$ cat src/rtl/fft_frame_scheduler.sv
// fft_frame_scheduler: feeds 32-beat frames into the 16-lane streaming FFT.
// Upstream beats are accepted on valid/ready and registered one cycle onto
// the FFT input. An upstream underrun zero-fills the rest of the frame, so
// the FFT always receives whole frames. Launches are limited to
// MAX_INFLIGHT frames in the FFT, and frames are separated by MIN_GAP idle
// cycles.
// Optional macro FFT_SCHED_WDOG_EN adds a watchdog. When no output beat is
// seen for WDOG_CYCLES cycles, it drops the in-flight tracking.
module fft_frame_scheduler #(
    parameter int IN_WIDTH     = 9,
    parameter int NUM          = 16,
    parameter int N            = 512,
    parameter int MAX_INFLIGHT = 2,
    parameter int MIN_GAP      = 2,
    parameter int WDOG_CYCLES  = 4096
) (
    input  logic                                clk,
    input  logic                                rst,
    input  logic                                enable,
    input  logic                                s_valid,
    output logic                                s_ready,
    input  logic                                s_sof,
    input  logic [NUM*IN_WIDTH-1:0]             s_din_i,
    input  logic [NUM*IN_WIDTH-1:0]             s_din_q,
    output logic                                fft_valid_in,
    output logic [NUM*IN_WIDTH-1:0]             fft_din_i,
    output logic [NUM*IN_WIDTH-1:0]             fft_din_q,
    input  logic                                fft_valid_out,
    output logic [$clog2(MAX_INFLIGHT+1)-1:0]   inflight,
    output logic                                frame_done,
    output logic                                busy,
    output logic                                err_underrun,
    output logic                                err_sof,
    output logic                                err_timeout,
    input  logic                                err_clr
);

    localparam int BEATS = N / NUM;
    localparam int BW    = (BEATS > 1) ? $clog2(BEATS) : 1;
    localparam int IFW   = $clog2(MAX_INFLIGHT + 1);
    localparam int GW    = (MIN_GAP > 1) ? $clog2(MIN_GAP) : 1;
    localparam int DW    = NUM * IN_WIDTH;
    localparam logic [BW-1:0] LAST_BEAT = BW'(BEATS - 1);
    localparam logic [GW-1:0] LAST_GAP  = GW'((MIN_GAP > 0) ? MIN_GAP - 1 : 0);

    typedef enum logic [1:0] {IDLE, FEED, FLUSH, GAP} state_t;

    // After beat 31 either rest for the gap or go straight back to IDLE
    localparam state_t AFTER_FRAME = (MIN_GAP > 0) ? GAP : IDLE;

    state_t          state_reg, state_next;
    logic [BW-1:0]   beat_cnt_reg, beat_cnt_next;
    logic [GW-1:0]   gap_cnt_reg, gap_cnt_next;
    logic            valid_next, load_data, launch, set_sof, set_underrun;
    logic [DW-1:0]   din_i_next, din_q_next;
    logic            valid_reg;
    logic [DW-1:0]   din_i_reg, din_q_reg;
    logic [BW-1:0]   out_cnt_reg;
    logic [IFW-1:0]  inflight_reg;
    logic            frame_done_reg, err_underrun_reg, err_sof_reg;
    logic            out_beat, complete, wdog_fire;

    // Input-side sequencing: handshake, launch decision, zero-fill and gap
    always_comb begin
        state_next    = state_reg;
        beat_cnt_next = beat_cnt_reg;
        gap_cnt_next  = gap_cnt_reg;
        s_ready       = 1'b0;
        valid_next    = 1'b0;
        load_data     = 1'b0;
        launch        = 1'b0;
        set_sof       = 1'b0;
        set_underrun  = 1'b0;
        case (state_reg)
            IDLE: begin
                s_ready = enable && (inflight_reg < IFW'(MAX_INFLIGHT));
                if (s_valid && s_ready) begin
                    if (s_sof) begin
                        launch        = 1'b1;
                        valid_next    = 1'b1;
                        load_data     = 1'b1;
                        beat_cnt_next = BW'(1);
                        state_next    = FEED;
                    end else begin
                        set_sof = 1'b1;
                    end
                end
            end
            FEED: begin
                s_ready       = 1'b1;
                valid_next    = 1'b1;
                beat_cnt_next = beat_cnt_reg + 1'b1;
                if (s_valid) begin
                    load_data = 1'b1;
                    set_sof   = s_sof;
                end else begin
                    set_underrun = 1'b1;
                end
                if (beat_cnt_reg == LAST_BEAT) begin
                    beat_cnt_next = '0;
                    state_next    = AFTER_FRAME;
                end else if (!s_valid) begin
                    state_next = FLUSH;
                end
            end
            FLUSH: begin
                valid_next    = 1'b1;
                beat_cnt_next = beat_cnt_reg + 1'b1;
                if (beat_cnt_reg == LAST_BEAT) begin
                    beat_cnt_next = '0;
                    state_next    = AFTER_FRAME;
                end
            end
            GAP: begin
                if (gap_cnt_reg == LAST_GAP) begin
                    gap_cnt_next = '0;
                    state_next   = IDLE;
                end else begin
                    gap_cnt_next = gap_cnt_reg + 1'b1;
                end
            end
            default: state_next = IDLE;
        endcase
    end

    // Per-lane data mux: pass accepted samples, zero on fill or idle beats
    genvar gi;
    generate
        for (gi = 0; gi < NUM; gi++) begin : g_lane
            assign din_i_next[gi*IN_WIDTH +: IN_WIDTH] = load_data ? s_din_i[gi*IN_WIDTH +: IN_WIDTH] : '0;
            assign din_q_next[gi*IN_WIDTH +: IN_WIDTH] = load_data ? s_din_q[gi*IN_WIDTH +: IN_WIDTH] : '0;
        end
    endgenerate

    // Sequencer state and the single registered stage towards the FFT
    always_ff @(posedge clk) begin
        if (rst) begin
            state_reg    <= IDLE;
            beat_cnt_reg <= '0;
            gap_cnt_reg  <= '0;
            valid_reg    <= 1'b0;
            din_i_reg    <= '0;
            din_q_reg    <= '0;
        end else begin
            state_reg    <= state_next;
            beat_cnt_reg <= beat_cnt_next;
            gap_cnt_reg  <= gap_cnt_next;
            valid_reg    <= valid_next;
            din_i_reg    <= din_i_next;
            din_q_reg    <= din_q_next;
        end
    end

    // Output beats only count while a frame is actually expected
    assign out_beat = fft_valid_out && (inflight_reg != '0);
    assign complete = out_beat && (out_cnt_reg == LAST_BEAT);

    // Output-side tracking: output beat counter, completions, in-flight count
    always_ff @(posedge clk) begin
        if (rst) begin
            out_cnt_reg    <= '0;
            inflight_reg   <= '0;
            frame_done_reg <= 1'b0;
        end else if (wdog_fire) begin
            out_cnt_reg    <= '0;
            inflight_reg   <= '0;
            frame_done_reg <= 1'b0;
        end else begin
            frame_done_reg <= complete;
            if (out_beat) begin
                out_cnt_reg <= complete ? '0 : out_cnt_reg + 1'b1;
            end
            if (launch && !complete) begin
                inflight_reg <= inflight_reg + 1'b1;
            end else if (!launch && complete) begin
                inflight_reg <= inflight_reg - 1'b1;
            end
        end
    end

    // Sticky error flags; a new event in the clear cycle keeps the flag set
    always_ff @(posedge clk) begin
        if (rst) begin
            err_underrun_reg <= 1'b0;
            err_sof_reg      <= 1'b0;
        end else begin
            err_underrun_reg <= set_underrun | (err_underrun_reg & ~err_clr);
            err_sof_reg      <= set_sof | (err_sof_reg & ~err_clr);
        end
    end

`ifdef FFT_SCHED_WDOG_EN
    localparam int WCW = $clog2(WDOG_CYCLES + 1);
    logic [WCW-1:0] wdog_cnt_reg;
    logic           err_timeout_reg;

    assign wdog_fire = (inflight_reg != '0) && !fft_valid_out && (wdog_cnt_reg == WCW'(WDOG_CYCLES - 1));

    // Watchdog: counts silent cycles while frames are outstanding
    always_ff @(posedge clk) begin
        if (rst) begin
            wdog_cnt_reg    <= '0;
            err_timeout_reg <= 1'b0;
        end else begin
            if ((inflight_reg == '0) || fft_valid_out || wdog_fire) begin
                wdog_cnt_reg <= '0;
            end else begin
                wdog_cnt_reg <= wdog_cnt_reg + 1'b1;
            end
            err_timeout_reg <= wdog_fire | (err_timeout_reg & ~err_clr);
        end
    end

    assign err_timeout = err_timeout_reg;
`else
    // Constant false: the watchdog is not built
    assign wdog_fire   = (WDOG_CYCLES < 0);
    assign err_timeout = 1'b0;
`endif

    assign fft_valid_in = valid_reg;
    assign fft_din_i    = din_i_reg;
    assign fft_din_q    = din_q_reg;
    assign inflight     = inflight_reg;
    assign frame_done   = frame_done_reg;
    assign busy         = (state_reg != IDLE) || (inflight_reg != '0);
    assign err_underrun = err_underrun_reg;
    assign err_sof      = err_sof_reg;

endmodule
$ cat config.mk
export PLATFORM = ihp-sg13g2
export DESIGN_NAME = fft_frame_scheduler
export DESIGN_NICKNAME = d
export VERILOG_FILES = /design/src/rtl/fft_frame_scheduler.sv
export SDC_FILE = /design/constraint.sdc
export NUM_CORES = 1
export LEC_CHECK = 0
export BUFFER_PORTS_ARGS = -buffer_cell sg13g2_buf_2
export CORE_ASPECT_RATIO = 0.7
export CORE_UTILIZATION = 31
export DETAILED_ROUTE_END_ITERATION = 10
export PLACE_DENSITY = 0.63
export SYNTH_ARGS = -nofsm -noshare
export SYNTH_HDL_FRONTEND = slang
export SYNTH_SLANG_ARGS = --single-unit
$ cat constraint.sdc
create_clock -name clk -period 3.2 [get_ports clk]
set_clock_uncertainty 0.15 [all_clocks]
set_input_delay 0.16 -clock clk [delete_from_list [all_inputs] [get_ports clk]]
set_output_delay 0.16 -clock clk [all_outputs]
set_load 0.01 [all_outputs]
$ cat ihp-sg13g2_excerpts/config.mk
# Excerpt of ihp-sg13g2/config.mk
# The design's config.mk overrides what is set with ?=.
export DONT_USE_CELLS += \
sg13g2_lgcp_1 \
sg13g2_sighold \
sg13g2_slgcp_1 \
sg13g2_dfrbp_2
export IO_PLACER_V ?= Metal2
export IO_PLACER_H ?= Metal3
export MIN_ROUTING_LAYER    ?= Metal2
export MAX_ROUTING_LAYER    ?= Metal5
$ cat ihp-sg13g2_excerpts/tech.lef
# Excerpt of ihp-sg13g2/lef/sg13g2_tech.lef
LAYER Metal2
  TYPE ROUTING ;
  DIRECTION VERTICAL ;
  PITCH 0.48 ;
  WIDTH 0.20 ;
END Metal2
LAYER Metal3
  TYPE ROUTING ;
  DIRECTION HORIZONTAL ;
  PITCH 0.42 ;
  WIDTH 0.20 ;
END Metal3
LAYER Metal4
  TYPE ROUTING ;
  DIRECTION VERTICAL ;
  PITCH 0.48 ;
  WIDTH 0.20 ;
END Metal4
LAYER Metal5
  TYPE ROUTING ;
  DIRECTION HORIZONTAL ;
  PITCH 0.42 ;
  WIDTH 0.20 ;
END Metal5
# Excerpt of ihp-sg13g2/lef/sg13g2_stdcell.lef
SITE CoreSite
  CLASS CORE ;
  SIZE 0.48 BY 3.78 ;
END CoreSite
$ cat ihp-sg13g2_excerpts/setRC.tcl
# Excerpt of ihp-sg13g2/setRC.tcl
# Resistance in kohm and capacitance in pF, per um of wire. Final timing uses extracted values instead.
set_layer_rc -layer Metal2 -resistance 2.53519E-03 -capacitance 1.69121E-04
set_layer_rc -layer Metal3 -resistance 1.54329E-03 -capacitance 1.82832E-04
set_layer_rc -layer Metal4 -resistance 6.31424E-04 -capacitance 1.66454E-04
set_layer_rc -layer Metal5 -resistance 6.84051E-04 -capacitance 8.57431E-05
set_wire_rc -signal -resistance 2.07259E-03 -capacitance 1.73072E-04
set_wire_rc -clock -resistance 2.48603E-03 -capacitance 1.44812E-04
$ cat ihp-sg13g2_excerpts/cells.lib
/* An excerpt, not the whole library; the values are those that the flow read. Cells: for some kinds
   of gate, the type with the most total area after synthesis of the first run. It also covers part
   of the worst setup path after layout of the first run. Delay tables are given for some arcs of
   that path, cut to the rows and columns near its slews and loads. The other tables are samples,
   cut to their first index points. Other cells, attributes and tables are omitted. */
/* ihp-sg13g2/lib/sg13g2_stdcell_typ_1p20V_25C.lib */
library (sg13g2_stdcell_typ_1p20V_25C) {
  delay_model : table_lookup;
  capacitive_load_unit (1,pf);
  leakage_power_unit : "1pW";
  time_unit : "1ns";
  voltage_unit : "1V";
  input_threshold_pct_fall : 50;
  input_threshold_pct_rise : 50;
  nom_temperature : 25;
  nom_voltage : 1.2;
  output_threshold_pct_fall : 50;
  output_threshold_pct_rise : 50;
  slew_lower_threshold_pct_fall : 20;
  slew_lower_threshold_pct_rise : 20;
  slew_upper_threshold_pct_fall : 80;
  slew_upper_threshold_pct_rise : 80;
  operating_conditions (sg13g2_stdcell_typ_1p20V_25C) {
    process : 1;
    temperature : 25;
    voltage : 1.2;
  }
  power_lut_template (POWER_7x7ds1) {
    variable_1 : input_transition_time;
    variable_2 : total_output_net_capacitance;
  }
  lu_table_template (TIMING_DELAY_7x7ds1) {
    variable_1 : input_net_transition;
    variable_2 : total_output_net_capacitance;
  }
  power_lut_template (passive_POWER_7x1ds1) {
    variable_1 : input_transition_time;
  }
  cell (sg13g2_a21oi_2) {
    area : 14.5152;
    pin (Y) {
      direction : "output";
      function : "!((A1*A2)+B1)";
      timing () {
        related_pin : "A1";
        timing_sense : negative_unate;
        timing_type : combinational;
        cell_rise (TIMING_DELAY_7x7ds1) {
          index_1 ("0.0186, 0.0966, 0.174");
          index_2 ("0.001, 0.0468, 0.078, 0.1296");
          values ( \
            "0.0426892, 0.17852, 0.269002, 0.418546", \
            "0.0672979, 0.210893, 0.301835, 0.45173", \
            "0.0802396, 0.238021, 0.330107, 0.480263" \
          );
        }
      }
    }
    pin (A1) {
      direction : "input";
      capacitance : 0.00581304;
      rise_capacitance : 0.00575811;
      fall_capacitance : 0.00586796;
    }
    pin (A2) {
      direction : "input";
      capacitance : 0.00608028;
      rise_capacitance : 0.00617136;
      fall_capacitance : 0.0059892;
    }
    pin (B1) {
      direction : "input";
      capacitance : 0.00564011;
      rise_capacitance : 0.00578165;
      fall_capacitance : 0.00549856;
    }
  }
  cell (sg13g2_and2_1) {
    area : 9.072;
    cell_leakage_power : 137.61;
    pin (X) {
      direction : "output";
      function : "(A*B)";
      timing () {
        related_pin : "B";
        timing_sense : positive_unate;
        timing_type : combinational;
        cell_rise (TIMING_DELAY_7x7ds1) {
          index_1 ("0.0186, 0.0966, 0.174, 0.3294");
          index_2 ("0.001, 0.0234");
          values ( \
            "0.0708644, 0.139707", \
            "0.101782, 0.171414", \
            "0.12286, 0.19369", \
            "0.153264, 0.226618" \
          );
        }
      }
      internal_power () {
        related_pin : "B";
        rise_power (POWER_7x7ds1) {
          index_1 ("0.0186, 0.0966, 0.174");
          index_2 ("0.001, 0.0234");
          values ( \
            "0.00794628, 0.00835555", \
            "0.00769558, 0.00806195", \
            "0.00764991, 0.00795531" \
          );
        }
      }
    }
    pin (A) {
      direction : "input";
      capacitance : 0.00254256;
      rise_capacitance : 0.00254437;
      fall_capacitance : 0.00254074;
    }
    pin (B) {
      direction : "input";
      capacitance : 0.00253612;
      rise_capacitance : 0.0025895;
      fall_capacitance : 0.00248274;
    }
  }
  cell (sg13g2_buf_8) {
    area : 23.5872;
    cell_leakage_power : 692.69;
    pin (X) {
      direction : "output";
      function : "A";
    }
    pin (A) {
      direction : "input";
      capacitance : 0.00856578;
      rise_capacitance : 0.00870885;
      fall_capacitance : 0.00842272;
    }
  }
  cell (sg13g2_dfrbpq_1) {
    area : 48.9888;
    cell_leakage_power : 510.516;
    pin (Q) {
      direction : "output";
      function : "IQ";
    }
    pin (CLK) {
      direction : "input";
      capacitance : 0.00276968;
      rise_capacitance : 0.00296935;
      fall_capacitance : 0.00253673;
      internal_power () {
        rise_power (passive_POWER_7x1ds1) {
          index_1 ("0.0186, 0.0966, 0.174");
          values ( \
            "0.0110468, 0.0106605, 0.0106869" \
          );
        }
      }
    }
    pin (D) {
      direction : "input";
      capacitance : 0.00141962;
      rise_capacitance : 0.00140953;
      fall_capacitance : 0.00142972;
    }
    pin (RESET_B) {
      direction : "input";
      capacitance : 0.00508666;
      rise_capacitance : 0.00509659;
      fall_capacitance : 0.00507838;
    }
    ff (IQ,IQN) {
      clear : "RESET_B'";
      clocked_on : "CLK";
      next_state : "D";
    }
  }
  cell (sg13g2_dlygate4sd3_1) {
    area : 16.3296;
    pin (X) {
      direction : "output";
      function : "A";
      timing () {
        related_pin : "A";
        timing_sense : positive_unate;
        timing_type : combinational;
        cell_rise (TIMING_DELAY_7x7ds1) {
          index_1 ("0.0186, 0.0966, 0.174");
          index_2 ("0.001, 0.0234");
          values ( \
            "0.345051, 0.422955", \
            "0.385669, 0.463611", \
            "0.415674, 0.493533" \
          );
        }
      }
    }
    pin (A) {
      direction : "input";
      capacitance : 0.00150175;
      rise_capacitance : 0.00148316;
      fall_capacitance : 0.00152035;
    }
  }
  cell (sg13g2_nand2_1) {
    area : 7.2576;
    pin (Y) {
      direction : "output";
      function : "!(A*B)";
      timing () {
        related_pin : "A";
        timing_sense : negative_unate;
        timing_type : combinational;
        cell_fall (TIMING_DELAY_7x7ds1) {
          index_1 ("0.0186, 0.0966");
          index_2 ("0.001, 0.0234, 0.039");
          values ( \
            "0.0301493, 0.124142, 0.187883", \
            "0.0529312, 0.165599, 0.230177" \
          );
        }
      }
    }
    pin (A) {
      direction : "input";
      capacitance : 0.00288593;
      rise_capacitance : 0.00292764;
      fall_capacitance : 0.00284422;
    }
    pin (B) {
      direction : "input";
      capacitance : 0.00297812;
      rise_capacitance : 0.00309603;
      fall_capacitance : 0.0028602;
    }
  }
  cell (sg13g2_nor2_1) {
    area : 7.2576;
    cell_leakage_power : 82.9235;
    pin (Y) {
      direction : "output";
      function : "!(A+B)";
    }
    pin (A) {
      direction : "input";
      capacitance : 0.00304068;
      rise_capacitance : 0.00301218;
      fall_capacitance : 0.00306918;
    }
    pin (B) {
      direction : "input";
      capacitance : 0.00291906;
      rise_capacitance : 0.00299277;
      fall_capacitance : 0.00284534;
    }
  }
  cell (sg13g2_or3_1) {
    area : 12.7008;
    pin (X) {
      direction : "output";
      function : "(A+B+C)";
      timing () {
        related_pin : "C";
        timing_sense : positive_unate;
        timing_type : combinational;
        cell_fall (TIMING_DELAY_7x7ds1) {
          index_1 ("0.0966, 0.174, 0.3294");
          index_2 ("0.001, 0.0234, 0.039");
          values ( \
            "0.141305, 0.216676, 0.254781", \
            "0.164365, 0.241043, 0.27962", \
            "0.199386, 0.278259, 0.316905" \
          );
        }
      }
    }
    pin (A) {
      direction : "input";
      capacitance : 0.00259423;
      rise_capacitance : 0.00260481;
      fall_capacitance : 0.00258366;
    }
    pin (B) {
      direction : "input";
      capacitance : 0.00252763;
      rise_capacitance : 0.00256438;
      fall_capacitance : 0.00249088;
    }
    pin (C) {
      direction : "input";
      capacitance : 0.00240308;
      rise_capacitance : 0.00249939;
      fall_capacitance : 0.00230678;
    }
  }
}
**Yosys cells after proc, flatten, opt, wreduce, memory -nomap -nowiden**

Cells that the tools add are included.

- Add/subtract/negate cells: 5
- Bitwise logic cells: 6
- Muxes and demuxes: 28
- $lt $le $gt $ge: 1
- Equality and inequality tests: 10
- Reduce and logical (&&, ||, !) cells: 18

Operator list:

| operator | number |
|---|---|
| 5-bit two-way mux | 4 |
| 2-bit two-way mux | 8 |
| 5-bit by 1-bit adder with 5-bit output, second input constant | 2 |
| 5-bit equality test, second input constant | 2 |
| 1-bit two-way mux | 10 |
| 5-bit case mux with 2 select lines | 1 |
| 2-bit != test, second input constant | 4 |
| 1-bit case mux with 2 select lines | 4 |
| 2-bit case mux with 4 select lines | 1 |
| 2-bit nonzero test | 4 |
| 1-bit logical AND | 6 |
| 5-bit AND reduction | 1 |
| 2-bit equality test, second input constant | 2 |
| 2-bit OR reduction | 2 |
| 3-bit != test, second input constant | 1 |
| 3-bit AND reduction | 1 |
| 2-bit by 1-bit adder with 2-bit output, second input constant | 1 |
| 1-bit AND | 2 |
| 2-bit by 1-bit equality test with 1-bit output, second input constant | 1 |
| 1-bit logical NOT | 2 |
| 2-bit logical NOT | 1 |
| 2-bit < comparator, second input constant | 1 |
| 1-bit inverter | 2 |
| 1-bit OR | 2 |
| other kinds (3) | 3 |

- Input bits: 295
- Word-level logic and storage cells: 79
- Register bits: 307

**Logic depth before layout (Yosys ltp)**

Gate-level depths: netlist of the first run.

- Depth in word-level cells: 9
- Mapped depth: 8
- Mapped depth without buffers: 4

**Worst setup path after synthesis of the first run**

No wires, ideal clock.

- Path type: register to register
- Start: reg inflight_reg[1] (netlist: inflight[1])
- End: reg din_i_reg[0] (netlist: fft_din_i[0])
- Data arrival time: 0.953 ns
- Stages on the path, launching flop included: 9
- Required time: 2.934 ns
- Slack: 1.981 ns
- Path buffers: 4
- Setup time: 0.116 ns
- Cell sequence: dfrbpq_1 -> nand2b_1 -> buf_2 -> or3_1 -> a21oi_2 -> buf_8 -> buf_16 -> buf_8 -> and2_1

- Cells in the longest elaborated chain, start to end: 7

RTL lines:

| what | line | RTL |
|---|---|---|
| start: declaration | 59 | `logic [IFW-1:0] inflight_reg;` |
| start signal: assignment | 174 | `inflight_reg <= inflight_reg + 1'b1;` |
| start signal: assignment | 176 | `inflight_reg <= inflight_reg - 1'b1;` |
| 2-bit < comparator | 76 | `s_ready = enable && (inflight_reg < IFW'(MAX_INFLIGHT));` |
| 1-bit logical AND | 76 |  |
| 1-bit logical AND | 77 | `if (s_valid && s_ready) begin` |
| 1-bit two-way mux | 77 |  |
| 1-bit case mux with 2 select lines | 74 | `case (state_reg)` |
| 1-bit inverter (no line) | - |  |
| 2-bit OR reduction (no line) | - |  |
| end signal: assignment | 149 | `din_i_reg <= din_i_next;` |
| end: declaration | 57 | `logic [DW-1:0] din_i_reg, din_q_reg;` |

No other way between the ends.
A chain may end at the register's enable or synchronous reset.

**Final worst setup path of the first run**

- Start: in s_valid
- End: reg din_i_reg[61] (netlist: fft_din_i[61])

- Cells in the longest elaborated chain, start to end: 5
- Elaborated cells on any way between the ends: 6

RTL lines:

| what | line | RTL |
|---|---|---|
| start: declaration | 20 | `input logic s_valid,` |
| 1-bit logical AND | 77 |  |
| 1-bit two-way mux | 77 |  |
| 1-bit case mux with 2 select lines * | 74 |  |
| 1-bit inverter (no line) * | - |  |
| 2-bit OR reduction (no line) * | - |  |

Mark *: on every way between the ends. The rest lies on a longest branch, timed or not.

**Cells and area after synthesis of the first run, for the excerpt's cell types**

Instances and area:

| library cell | number | area (um2) |
|---|---|---|
| dfrbpq_1 | 307 | 15039.6 |
| and2_1 | 290 | 2630.9 |
| buf_8 | 24 | 566.1 |
| nor2_1 | 16 | 116.1 |
| nand2_1 | 10 | 72.6 |
| a21oi_2 | 1 | 14.5 |
| or3_1 | 1 | 12.7 |
| other types (21) | 94 | 1014.2 |
| all cells | 743 | 19466.7 |

**Slew, load and delay along the final worst setup path of the first run**

Extracted parasitics: loads include the wires, and delays are computed at the effective capacitance, not at the whole load.

- Path type: input to register
- Input arrival: 0.1600 ns

Arc by arc:

| library cell | arc | edge in and out | wire delay to the input (ns) | input slew (ns) | load capacitance (pF) | arc delay (ns) | arrival at the output (ns) |
|---|---|---|---|---|---|---|---|
| dlygate4sd3_1 | A to X | rise to rise | 0.0000 | 0.0001 | 0.0079 | 0.3593 | 0.5194 |
| buf_2 | A to X | rise to rise | 0.0001 | 0.0518 | 0.0206 | 0.1019 | 0.6214 |
| nand2_1 | A to Y | rise to fall | 0.0004 | 0.0524 | 0.0214 | 0.1328 | 0.7546 |
| or3_1 | C to X | fall to fall | 0.0001 | 0.1335 | 0.0110 | 0.1863 | 0.9410 |
| a21oi_2 | A1 to Y | fall to rise | 0.0001 | 0.0594 | 0.0533 | 0.2136 | 1.1548 |
| buf_1 | A to X | rise to rise | 0.0018 | 0.2384 | 0.0166 | 0.1631 | 1.3196 |
| buf_1 | A to X | rise to rise | 0.0002 | 0.0789 | 0.0336 | 0.1697 | 1.4895 |
| buf_2 | A to X | rise to rise | 0.0009 | 0.1427 | 0.0242 | 0.1443 | 1.6347 |
| buf_1 | A to X | rise to rise | 0.0002 | 0.0619 | 0.0340 | 0.1634 | 1.7983 |
| buf_1 | A to X | rise to rise | 0.0004 | 0.1440 | 0.0262 | 0.1700 | 1.9688 |
| and2_1 | B to X | rise to rise | 0.0003 | 0.1132 | 0.0061 | 0.1222 | 2.0913 |

- Data arrival time: 2.0914 ns
- Required time: 3.1974 ns
- Slack: 1.1060 ns

==> metrics.yaml, run 1 <==
run_status:
  status: "completed"
finish:
  final_nets: 2291
  multiInputGateArea_sq_mm: 0.00359
  commonest_non_fill_non_tap_cells_in_the_layout: "593 x sg13g2_buf_2, 307 x sg13g2_dfrbpq_1, 307 x sg13g2_tiehi"
  most_common_cell_after_layout_fill_and_taps_aside: "sg13g2_buf_2"
  sequential_cell_area_sq_mm: 0.0150
  fill_cell_total_of_the_finished_layout: 3185
  fin_util: 0.542
  area_growth_pct: 73.2
  antennaDiodeCount: 0
  final_layout_size_suffix_gt1_frac: 0.323
global_route:
  metal2_usage: 0.241
  gr-usage-metal4: 0.00298
  gr-max-usage-layer: "Metal2"
  grt_antenna_before_repair: 0
  global_route_wire_length_before_repair_microns: 83300
  groute.usage.overall: 0.0927
  global_route.overflow_total: 0
  vias_in_the_first_global_route: 9670
  metal3_usage: 0.138
  pin_count_of_the_biggest_net_entering_global_routing: 9
route:
  routed_via_density: 4.62
  routed_wirelength_normalized_by_instance_count_microns: 30.3
  finalWirelength_microns: 60500
  drt-pass1-iter-count: 4
  detail_route.iter0.violations: 433
  final_antenna_net_count: 0
  total_drc_errors_in_the_routed_layout: 0
  num_vias: 9215
floorplanning:
  io_pins: 592
  fp.coreArea_sq_mm: 0.0622
  die_height_microns: 245
  tap-cell-count: 0
  die_x_microns: 335
  floorplan.rows: 55
  initial_utilization: 0.313
  area_of_the_die_sq_mm: 0.0818
placement:
  io_buffers: 590
  detailedPlace.worstSlack_ns: 1.18
  place.detailed.hpwl_microns: 43500
  place_congestion: 0.632
timing:
  period_minus_slack_ns: 2.09
  number_of_max_fanout_violations_in_the_final_report: 0
  max-slew-margin-rel: 0.871
  timing.hold.ws_ns: 0.104
  setup_viol_count_final: 0
  fin_crit_sh: 0.654
  finalHoldViolations: 0
  worstMarginPinSlew_ns: 0.324
  fmaxAchievable_ghz: 0.478
  final-max-slew-violation-count: 0
  rsz_0062_raised_after_global_routing: "no"
  finalWorstSetupSlack_ns: 1.11
  setup_tns_ns: 0
job:
  maxCapViolations: 0
worst_setup_path:
  critical-path-top-cell-by-count: "sg13g2_buf_1"
  slowest_stage_cell_on_the_critical_path: "sg13g2_dlygate4sd3_1"
  worst-setup-path-type: "in2reg"
  start_kind: "primary input"
  end_kind: "register"
  critical_path_buf_inv_count: 7
  r2r_start: "inflight[1]"
  arrival_ns: 2.09
  cp_top_family: "buffers and inverters"
  worstPathMaxFanout: 7
  cp_data_required_time_ns: 3.20
  crit_chain: "dlygate4sd3_1 -> buf_2 -> nand2_1 -> or3_1 -> a21oi_2 -> buf_1 -> buf_1 -> buf_2 -> buf_1 -> buf_1 -> and2_1"
  setup.worst_path.start: "s_valid"
  critical-path-max-stage-delay_ns: 0.36
synthesis:
  synthDominantCellAreaShare: 0.773
  yosys_register_bits: 307
  synth_warn: 1
  synth_top_area_cell: "sg13g2_dfrbpq_1"
  synth.distinct_cells: 28
  netlist_instances: 743
  synth.cell_area_sq_mm: 0.0195
  cells_taking_the_most_area_after_synthesis: "sg13g2_dfrbpq_1 77%, sg13g2_and2_1 14%, sg13g2_buf_8 2.9%"
  synth_sequential_area_ratio: 0.773
  synthesis.area_per_instance_sq_um: 26.2
clock_network:
  tritoncts.num_buffers: 48
  cts.htree.levels: 3
  cts_buffer_depth: 3
  cts_root_buffer: "sg13g2_buf_16"
  clk-insertion-delay-late_ns: 0.27
  clock_transition_at_the_registers_of_the_reported_paths_ns: 0.03
  cts_tree: "built"
  cts_repair_resize_count: 0
  clock_sink_count: 307
power_and_ir_drop:
  p_leak_uw: 2.10
  power_density_mw_per_mm2: 280
  power.total_uw: 9430
  ir_worst_vdd_uv: 4460
worst_hold_path:
  timing.hold.worst.class: "in2reg"
  holdCritStartpoint: "fft_valid_out"
## worst min-delay path, stage by stage
cell and delay [ns]:
sg13g2_buf_2 0.06, sg13g2_o21ai_1 0.13, sg13g2_xnor2_1 0.11, sg13g2_nor2_1 0.03
## cells in the mapped netlist
master / count
sg13g2_nand2_1: 10
sg13g2_and2_1: 290
sg13g2_nor2b_1: 6
sg13g2_buf_8: 24
sg13g2_xor2_1: 2
sg13g2_a21o_1: 4
sg13g2_nand2b_1: 5
sg13g2_o21ai_1: 7
sg13g2_or2_1: 3
sg13g2_buf_16: 2
sg13g2_or3_1: 1
sg13g2_mux2_1: 4
sg13g2_buf_1: 7
sg13g2_dfrbpq_1: 307
sg13g2_tielo: 1
sg13g2_tiehi: 1
sg13g2_nor2_1: 16
sg13g2_a21oi_1: 8
sg13g2_buf_2: 9
sg13g2_xnor2_1: 5
sg13g2_nand3_1: 6
sg13g2_and4_1: 1
sg13g2_a221oi_1: 4
sg13g2_inv_1: 7
sg13g2_nand4_1: 2
sg13g2_nor4_1: 6
sg13g2_nor3_1: 4
sg13g2_a21oi_2: 1
## per-stage QoR
| stage | area (sq um) | std cells |
|---|---|---|
| floorplan | 21700 | 1049 |
| global placement | 26700 | 1653 |
| detailed placement | 26700 | 1653 |
| CTS | 33700 | 1996 |
| global route | 33700 | 1996 |
| finish | 33700 | 1996 |
## per-layer routing
layer | vias up | routed length (microns) | share of wire
Metal2 | 4263 | 34300 | 0.57
Metal5 | - | 0 | 0
Metal1 | 4769 | - | -
Metal3 | 181 | 24600 | 0.41
Metal4 | 2 | 1620 | 0.027
## logic make-up (layout without fill, tap and decap cells)
family,Yosys count,in the layout,synth area share
XOR/XNOR,7,7,0.00522
AND/OR/NAND/NOR,350,350,0.162
other,2,308,0.000746
flip-flops,307,307,0.773
buffers and inverters,49,996,0.0425
multiplexers,4,4,0.00373
AO/OA/AOI/OAI,24,24,0.0133
## report_power, final
part / internal (uW) / total, uW / switching (uW)
Combinational: 381 / 630 / 249
Sequential: 5330 / 5360 / 21.8
Clock: 2270 / 3440 / 1170
Total: 7990 / 9430 / 1440
## layout make-up
| cell class | count | share of cell area |
|---|---|---|
| flip-flops and latches | 307 | 0.446 |
| repair buffers | 939 | 0.313 |
| multi-input cells | 385 | 0.106 |
| clock buffers | 50 | 0.0673 |
| tie cells | 308 | 0.0663 |
| inverters | 7 | 0.00113 |
## worst paths after layout
path                                         to  slack [ns]  cells past startpoint
worst max-delay path              fft_din_i[61]        1.11                     11
worst min-delay path             out_cnt_reg[0]        0.10                      4
worst max register to register    fft_din_i[61]        1.16                      9
worst min register to register  beat_cnt_reg[4]        0.17                      2
## repair_timing
| item | 4_1_cts | 5_1_grt |
|---|---|---|
| endpoints found under the hold margin | 296 | 0 |
| hold buffers | 293 | 0 |
| setup buffers | 0 | 0 |
No activity file was read; power rests on OpenSTA's default activity.
==> run 2: changes to the inputs <==
- ABC_AREA: default -> 1
- clock period: 3.2 -> 2.2 ns (I/O delays scaled with it)
==> run 2 against run 1 <==
- die area grew 2.4%
- total power grew 59%
- worst hold slack better by 0.033 ns
- non-clock buffer count rose by 4
- routed wire length shrank 3.7%
- cell count up 0.30%
- utilization rose by 0.33 points
- sequential share of layout area decreased by 0.90 points
- clock power rose by 44%
- global-route usage down 0.41 points
- largest cell class unchanged
- largest power group unchanged
==> metrics.yaml, run 2 <==
worst_setup_path:
  crit_chain: "dlygate4sd3_1 -> buf_2 -> nand2_1 -> inv_1 -> nand3_1 -> a21o_1 -> buf_4 -> buf_4 -> buf_1 -> nor2b_2"
  worstPathMaxFanout: 8  # +1
  start_kind: "primary input"
  end_kind: "register"
  arrival_ns: 1.76  # -0.33 ns
  critical-path-max-stage-delay_ns: 0.36  # about the same
  cp_data_required_time_ns: 2.19  # -1.01 ns
  critical-path-top-cell-by-count: "sg13g2_buf_4"
  slowest_stage_cell_on_the_critical_path: "sg13g2_dlygate4sd3_1"
  worst-setup-path-type: "in2reg"
timing:
  period_minus_slack_ns: 1.77
  final-max-slew-violation-count: 0  # unchanged
  setup_tns_ns: 0  # unchanged
  fin_crit_sh: 0.805
  number_of_max_fanout_violations_in_the_final_report: 0  # unchanged
  worstMarginPinSlew_ns: 0.284  # -0.0409 ns
  rsz_0062_raised_after_global_routing: "no"
  max-slew-margin-rel: 0.887  # +0.0163
  finalHoldViolations: 0  # unchanged
  fmaxAchievable_ghz: 0.565
  setup_viol_count_final: 0  # unchanged
clock_network:
  tritoncts.num_buffers: 48  # unchanged
  clock_sink_count: 307  # unchanged
  cts_tree: "built"
  clock_transition_at_the_registers_of_the_reported_paths_ns: 0.03  # about the same
  cts_buffer_depth: 3  # unchanged
  cts_root_buffer: "sg13g2_buf_16"
  cts.htree.levels: 3  # unchanged
  clk-insertion-delay-late_ns: 0.26  # about the same
power_and_ir_drop:
  p_leak_uw: 2.14  # +1.9%
  power_density_mw_per_mm2: 436  # +56%
  ir_worst_vdd_uv: 8490  # +90%
floorplanning:
  area_of_the_die_sq_mm: 0.0838  # +2.4%
  io_pins: 592  # unchanged
  tap-cell-count: 0  # unchanged
  floorplan.rows: 55  # unchanged
  die_x_microns: 339  # +1.2%
  fp.coreArea_sq_mm: 0.0631  # +1.4%
  die_height_microns: 248  # +1.2%
  initial_utilization: 0.317  # +0.00409
synthesis:
  synth_warn: 1  # unchanged
  synthDominantCellAreaShare: 0.752  # -0.0208
  synth_common_cells: "307 x sg13g2_dfrbpq_1, 211 x sg13g2_nor2b_2, 84 x sg13g2_nor2b_1, 24 x sg13g2_buf_8, 21 x sg13g2_nand2_1"
  yosys_register_bits: 307  # unchanged
  synth.most_common_cell: "sg13g2_dfrbpq_1"
  synth-main-ff-cell: "sg13g2_dfrbpq_1"
  cells_taking_the_most_area_after_synthesis: "sg13g2_dfrbpq_1 75%, sg13g2_nor2b_2 13%, sg13g2_nor2b_1 3.8%"
  synth.distinct_cells: 24  # -14%
  netlist_instances: 738  # -0.67%
  synth_top_area_cell: "sg13g2_dfrbpq_1"
  synth.cell_area_sq_mm: 0.0200  # +2.8%
  synth_sequential_area_ratio: 0.752  # -0.0208
  synthesis.area_per_instance_sq_um: 27.1  # +3.5%
route:
  final_antenna_net_count: 0  # unchanged
  drt-pass1-iter-count: 4  # unchanged
  num_vias: 8867  # -3.8%
  metal3_wirelength_microns: 25700  # +4.5%
  drt-metal2-wl_microns: 31800  # -7.4%
  dr_wl_metal4_microns: 808  # -50%
  routed_wirelength_normalized_by_instance_count_microns: 29.1  # -4.0%
  detail_route.iter0.violations: 383  # -12%
  total_drc_errors_in_the_routed_layout: 0  # unchanged
  finalWirelength_microns: 58200  # -3.7%
  routed_via_density: 4.43  # -4.1%
placement:
  io_buffers: 590  # unchanged
  place_congestion: 0.631  # -0.22%
  place.detailed.hpwl_microns: 42000  # -3.2%
finish:
  commonest_non_fill_non_tap_cells_in_the_layout: "596 x sg13g2_buf_2, 307 x sg13g2_dfrbpq_1, 307 x sg13g2_tiehi"
  fill_cell_total_of_the_finished_layout: 3182  # -0.094%
  most_common_cell_after_layout_fill_and_taps_aside: "sg13g2_buf_2"
  final_layout_size_suffix_gt1_frac: 0.432  # +0.109
  antennaDiodeCount: 0  # unchanged
  fin_util: 0.546  # +0.00327
  final_nets: 2297  # +0.26%
  area_growth_pct: 72.0
global_route:
  pin_count_of_the_biggest_net_entering_global_routing: 9  # unchanged
  global_route_wire_length_before_repair_microns: 82700  # -0.71%
  global_route.overflow_total: 0  # unchanged
  vias_in_the_first_global_route: 9729  # +0.61%
  grt_antenna_before_repair: 0  # unchanged
  groute.usage.overall: 0.0886  # -0.00411
job:
  maxCapViolations: 0  # unchanged
worst_hold_path:
  timing.hold.worst.class: "in2reg"
run_status:
  status: "completed"
## run 2: cell types whose count changed in the layout (fill, tap and decap cells not counted), sizes merged, moves of 5 or more
cell   previous run  this run
xnor2             5         0
nor4              6         0
nand2            10        22
inv               7        19
nor3              4        10
nor2b             6       295
o21ai             7         0
and2            290         2
a21oi             9        16
## run 2: power by group
part | total (uW) | internal (uW) | switching (uW)
clock | 4970 | 3310 | 1660
sequential | 8270 | 8170 | 93.6
combinational | 1760 | 955 | 807
total | 15000 | 12400 | 2560
## run 2: cells by family (layout without fill, tap and decap cells)
group           after synthesis  count (layout)  share of synthesized area
compound gates               19              19                    0.00898
flops                       307             307                      0.752
simple gates                356             356                      0.197
buf+inv                      54            1012                     0.0419
other cells                   2             308                   0.000726
## run 2: critical path: cells and delay by family
| kind | cells | cell delay, ns |
|---|---|---|
| AO/OA/AOI/OAI | 1 | 0.31 |
| buffers and inverters | 6 | 1.11 |
| AND/OR/NAND/NOR | 3 | 0.21 |
## run 2: what timing repair did
action / 4_1_cts / 5_1_grt
setup buffers: 0 / 0
hold buffers: 296 / 0
resized for setup: 0 / 0
hold endpoints to repair: 297 / 0
## run 2: layout make-up
type | instances | area, sq um | area share
timing repair buffer | 943 | 10600 | 0.309
multi-input combinational | 375 | 4110 | 0.120
tie | 308 | 2240 | 0.0650
sequential | 307 | 15000 | 0.437
clock buffer | 50 | 2270 | 0.0659
inverter | 19 | 105 | 0.00306
## run 2: worst paths after layout
kind	to	depth (start not counted)	startpoint	slack (ns)
setup / recovery	fft_din_q[40]	10	s_valid	0.43
hold / removal	state_reg[0]	8	enable	0.14
setup reg to reg	fft_din_q[40]	8	state_reg[0]	0.46
hold reg to reg	beat_cnt_reg[1]	2	beat_cnt_reg[1]	0.14
## run 2: stage by stage
step	power (uW)	hold slack (ns)	area, sq um	setup slack [ns]	cells
2_1_floorplan	9120	0.0489	22200	0.998	1044
3_3_place_gp	9690	0.113	27300	0.539	1656
3_5_place_dp	9710	0.113	27300	0.475	1656
4_1_cts	15000	0.0992	34400	0.444	2002
5_1_grt	15400	0.157	34400	0.292	2002
6_report	15000	0.137	34400	0.429	2002
## run 2: per-layer routing
layer / track usage / share of wire / up-vias
Metal2: 0.218 / 0.55 / 3996
Metal5: 0 / 0 / -
Metal1: - / - / 4748
Metal4: 0.00112 / 0.014 / 0
Metal3: 0.143 / 0.44 / 123
==> run 3: changes to the inputs <==
- PLACE_DENSITY: 0.63 -> 0.65
- clock period: 2.2 -> 1.6 ns (I/O delays scaled with it)
==> run 3 against run 2 <==
- combinational power is 41% higher
- sequential power is 38% higher
- sequential share of layout area is 0.083 points lower
- cell count is 0.15% higher
- worst hold slack worse by 0.036 ns
- total power is 38% higher
- global-route usage is 0.31 points higher
- die area stayed put
- critical path type unchanged
- critical endpoint is now fft_din_i[101]
- largest power group unchanged
==> metrics.yaml, run 3 (same netlist as run 2, synthesis figures left out) <==
global_route:
  grt_antenna_before_repair: 0  # unchanged
  pin_count_of_the_biggest_net_entering_global_routing: 9  # unchanged
  groute.usage.overall: 0.0916  # +0.00309
  vias_in_the_first_global_route: 9844  # +1.2%
  metal3_usage: 0.147  # +0.00441
  metal2_usage: 0.227  # +0.00865
  gr-max-usage-layer: "Metal2"
  global_route.overflow_total: 0  # unchanged
  global_route_wire_length_before_repair_microns: 85100  # +2.9%
  gr-usage-metal4: 0.000865  # -0.000255
timing:
  max-slew-margin-rel: 0.915  # +0.0281
  fin_crit_sh: 0.912
  final-max-slew-violation-count: 0  # unchanged
  finalWorstSetupSlack_ns: 0.141  # -0.288 ns
  rsz_0062_raised_after_global_routing: "no"
  finalHoldViolations: 0  # unchanged
  setup_viol_count_final: 0  # unchanged
  worstMarginPinSlew_ns: 0.213  # -0.0704 ns
  number_of_max_fanout_violations_in_the_final_report: 0  # unchanged
  period_minus_slack_ns: 1.46
  setup_tns_ns: 0  # unchanged
  fmaxAchievable_ghz: 0.685
power_and_ir_drop:
  p_int_uw: 17100  # +38%
  p_leak_uw: 2.14  # unchanged
  ir_worst_vdd_uv: 12200  # +44%
  switching_portion_of_total_power: 0.172  # +0.000709
  power_density_mw_per_mm2: 600  # +38%
  clockPowerShare: 0.330  # about the same
  pwr-share-comb: 0.120  # +0.002
  seq_power_share: 0.550  # about the same
  switchingPower_uw: 3550  # +38%
floorplanning:
  fp.coreArea_sq_mm: 0.0631  # unchanged
  tap-cell-count: 0  # unchanged
  die_x_microns: 339  # unchanged
  io_pins: 592  # unchanged
  area_of_the_die_sq_mm: 0.0838  # unchanged
  die_height_microns: 248  # unchanged
  initial_utilization: 0.317  # unchanged
  floorplan.rows: 55  # unchanged
finish:
  area_growth_pct: 72.3
  final_layout_size_suffix_gt1_frac: 0.437  # +0.00534
  commonest_non_fill_non_tap_cells_in_the_layout: "604 x sg13g2_buf_2, 307 x sg13g2_dfrbpq_1, 307 x sg13g2_tiehi"
  multiInputGateArea_sq_mm: 0.00411  # unchanged
  sequential_cell_area_sq_mm: 0.0150  # unchanged
  instances_no_fill: 2005  # +0.15%
  fill_cell_total_of_the_finished_layout: 3165  # -0.53%
  final_nets: 2300  # +0.13%
  antennaDiodeCount: 0  # unchanged
  finalInstanceArea_sq_mm: 0.0345  # +0.19%
  most_common_cell_after_layout_fill_and_taps_aside: "sg13g2_buf_2"
route:
  num_vias: 9047  # +2.0%
  detail_route.iter0.violations: 500  # +31%
  final_antenna_net_count: 0  # unchanged
  drt-pass1-iter-count: 4  # unchanged
  total_drc_errors_in_the_routed_layout: 0  # unchanged
  routed_wirelength_normalized_by_instance_count_microns: 30.1  # +3.4%
  routed_via_density: 4.51  # +1.9%
  finalWirelength_microns: 60300  # +3.6%
clock_network:
  clock_transition_at_the_registers_of_the_reported_paths_ns: 0.02  # about the same
  cts_tree: "built"
  cts.htree.levels: 3  # unchanged
  tritoncts.num_buffers: 48  # unchanged
  clk-insertion-delay-late_ns: 0.26  # about the same
  cts_root_buffer: "sg13g2_buf_16"
  clock_sink_count: 307  # unchanged
  cts_buffer_depth: 3  # unchanged
worst_setup_path:
  slowest_stage_cell_on_the_critical_path: "sg13g2_dlygate4sd3_1"
  start_kind: "primary input"
  r2r_start: "state_reg[0]"
  ff_to_ff_end: "fft_din_i[101]"
  arrival_ns: 1.43  # -0.33 ns
  critical-path-max-stage-delay_ns: 0.36  # about the same
  crit_chain: "dlygate4sd3_1 -> buf_2 -> nand2_1 -> inv_1 -> nand3_1 -> a21o_1 -> buf_8 -> buf_4 -> buf_1 -> nor2b_1"
  cp_data_required_time_ns: 1.57  # -0.62 ns
  setup.worst_path.start: "s_sof"
  worstPathMaxFanout: 8  # unchanged
  worst-setup-path-type: "in2reg"
  r2r_cells: 8  # unchanged
  critical_path.endpoint: "fft_din_i[101]"
  rrSetupSlack_ns: 0.15  # -0.31 ns
  end_kind: "register"
worst_hold_path:
  hold_path_depth: 8  # unchanged
  timing.hold.worst.class: "in2reg"
placement:
  io_buffers: 590  # unchanged
  place_congestion: 0.648  # +2.8%
  place.detailed.hpwl_microns: 42600  # +1.3%
  dpl_cell_area_sq_mm: 0.0274  # +0.36%
  dp_cells: 1661  # +0.30%
  detailedPlace.worstSlack_ns: 0.216  # -0.260 ns
job:
  maxCapViolations: 0  # unchanged
run_status:
  status: "completed"
run 3: cell count changes in the layout (fill, tap and decap cells not counted):
cell	delta
sg13g2_buf_4	+2
sg13g2_buf_2	+8
sg13g2_buf_1	-7
sg13g2_dlygate4sd3_1	-2
sg13g2_buf_8	+2
run 3: stage by stage:
| step | power (uW) | utilization | hold WS, ns |
|---|---|---|---|
| 2_1_floorplan | 12500 | - | 0.0189 |
| 3_3_place_gp | 13400 | 0.435 | 0.0827 |
| 3_5_place_dp | 13400 | 0.435 | 0.0851 |
| 4_1_cts | 20700 | 0.547 | 0.0709 |
| 5_1_grt | 21300 | 0.547 | 0.116 |
| 6_report | 20700 | 0.547 | 0.100 |
run 3: per-layer routing:
metal	share of wire	wire, microns
Metal5	0	0
Metal4	0.013	766
Metal3	0.44	26500
Metal2	0.55	33000
run 3: worst min-delay path by stage:
stage	from	end
4_1_cts	enable	state_reg[0]
6_report	enable	state_reg[0]
3_5_place_dp	s_din_i[111]	fft_din_i[111]
3_3_place_gp	s_din_i[119]	fft_din_i[119]
2_1_floorplan	s_din_i[41]	fft_din_i[41]
5_1_grt	s_din_i[123]	fft_din_i[123]
run 3: power by group through the flow:
stage               Clock, uW  Combinational (uW)  Sequential [uW]
floorplan                   0                1000            11500
global placement            0                1930            11400
detailed placement          0                1950            11400
CTS                      6900                2430            11400
global route             7210                2660            11400
finish                   6820                2480            11400
run 3: final cells by class:
| class | instances | area share |
|---|---|---|
| clock buffers | 50 | 0.0658 |
| flip-flops and latches | 307 | 0.436 |
| inverters | 19 | 0.00305 |
| repair buffers | 946 | 0.311 |
| multi-input cells | 375 | 0.119 |
| tie cells | 308 | 0.0648 |
run 3: what timing repair did:
action	4_1_cts	5_1_grt
setup buffers	0	0
resized for setup	0	0
hold buffers	294	0
hold endpoints to repair	295	0
run 3: critical path, delay by kind of cell:
kind                   cells  cell delay (ns)
buffers and inverters      6             0.86
AND/OR/NAND/NOR            3             0.32
AO/OA/AOI/OAI              1             0.18
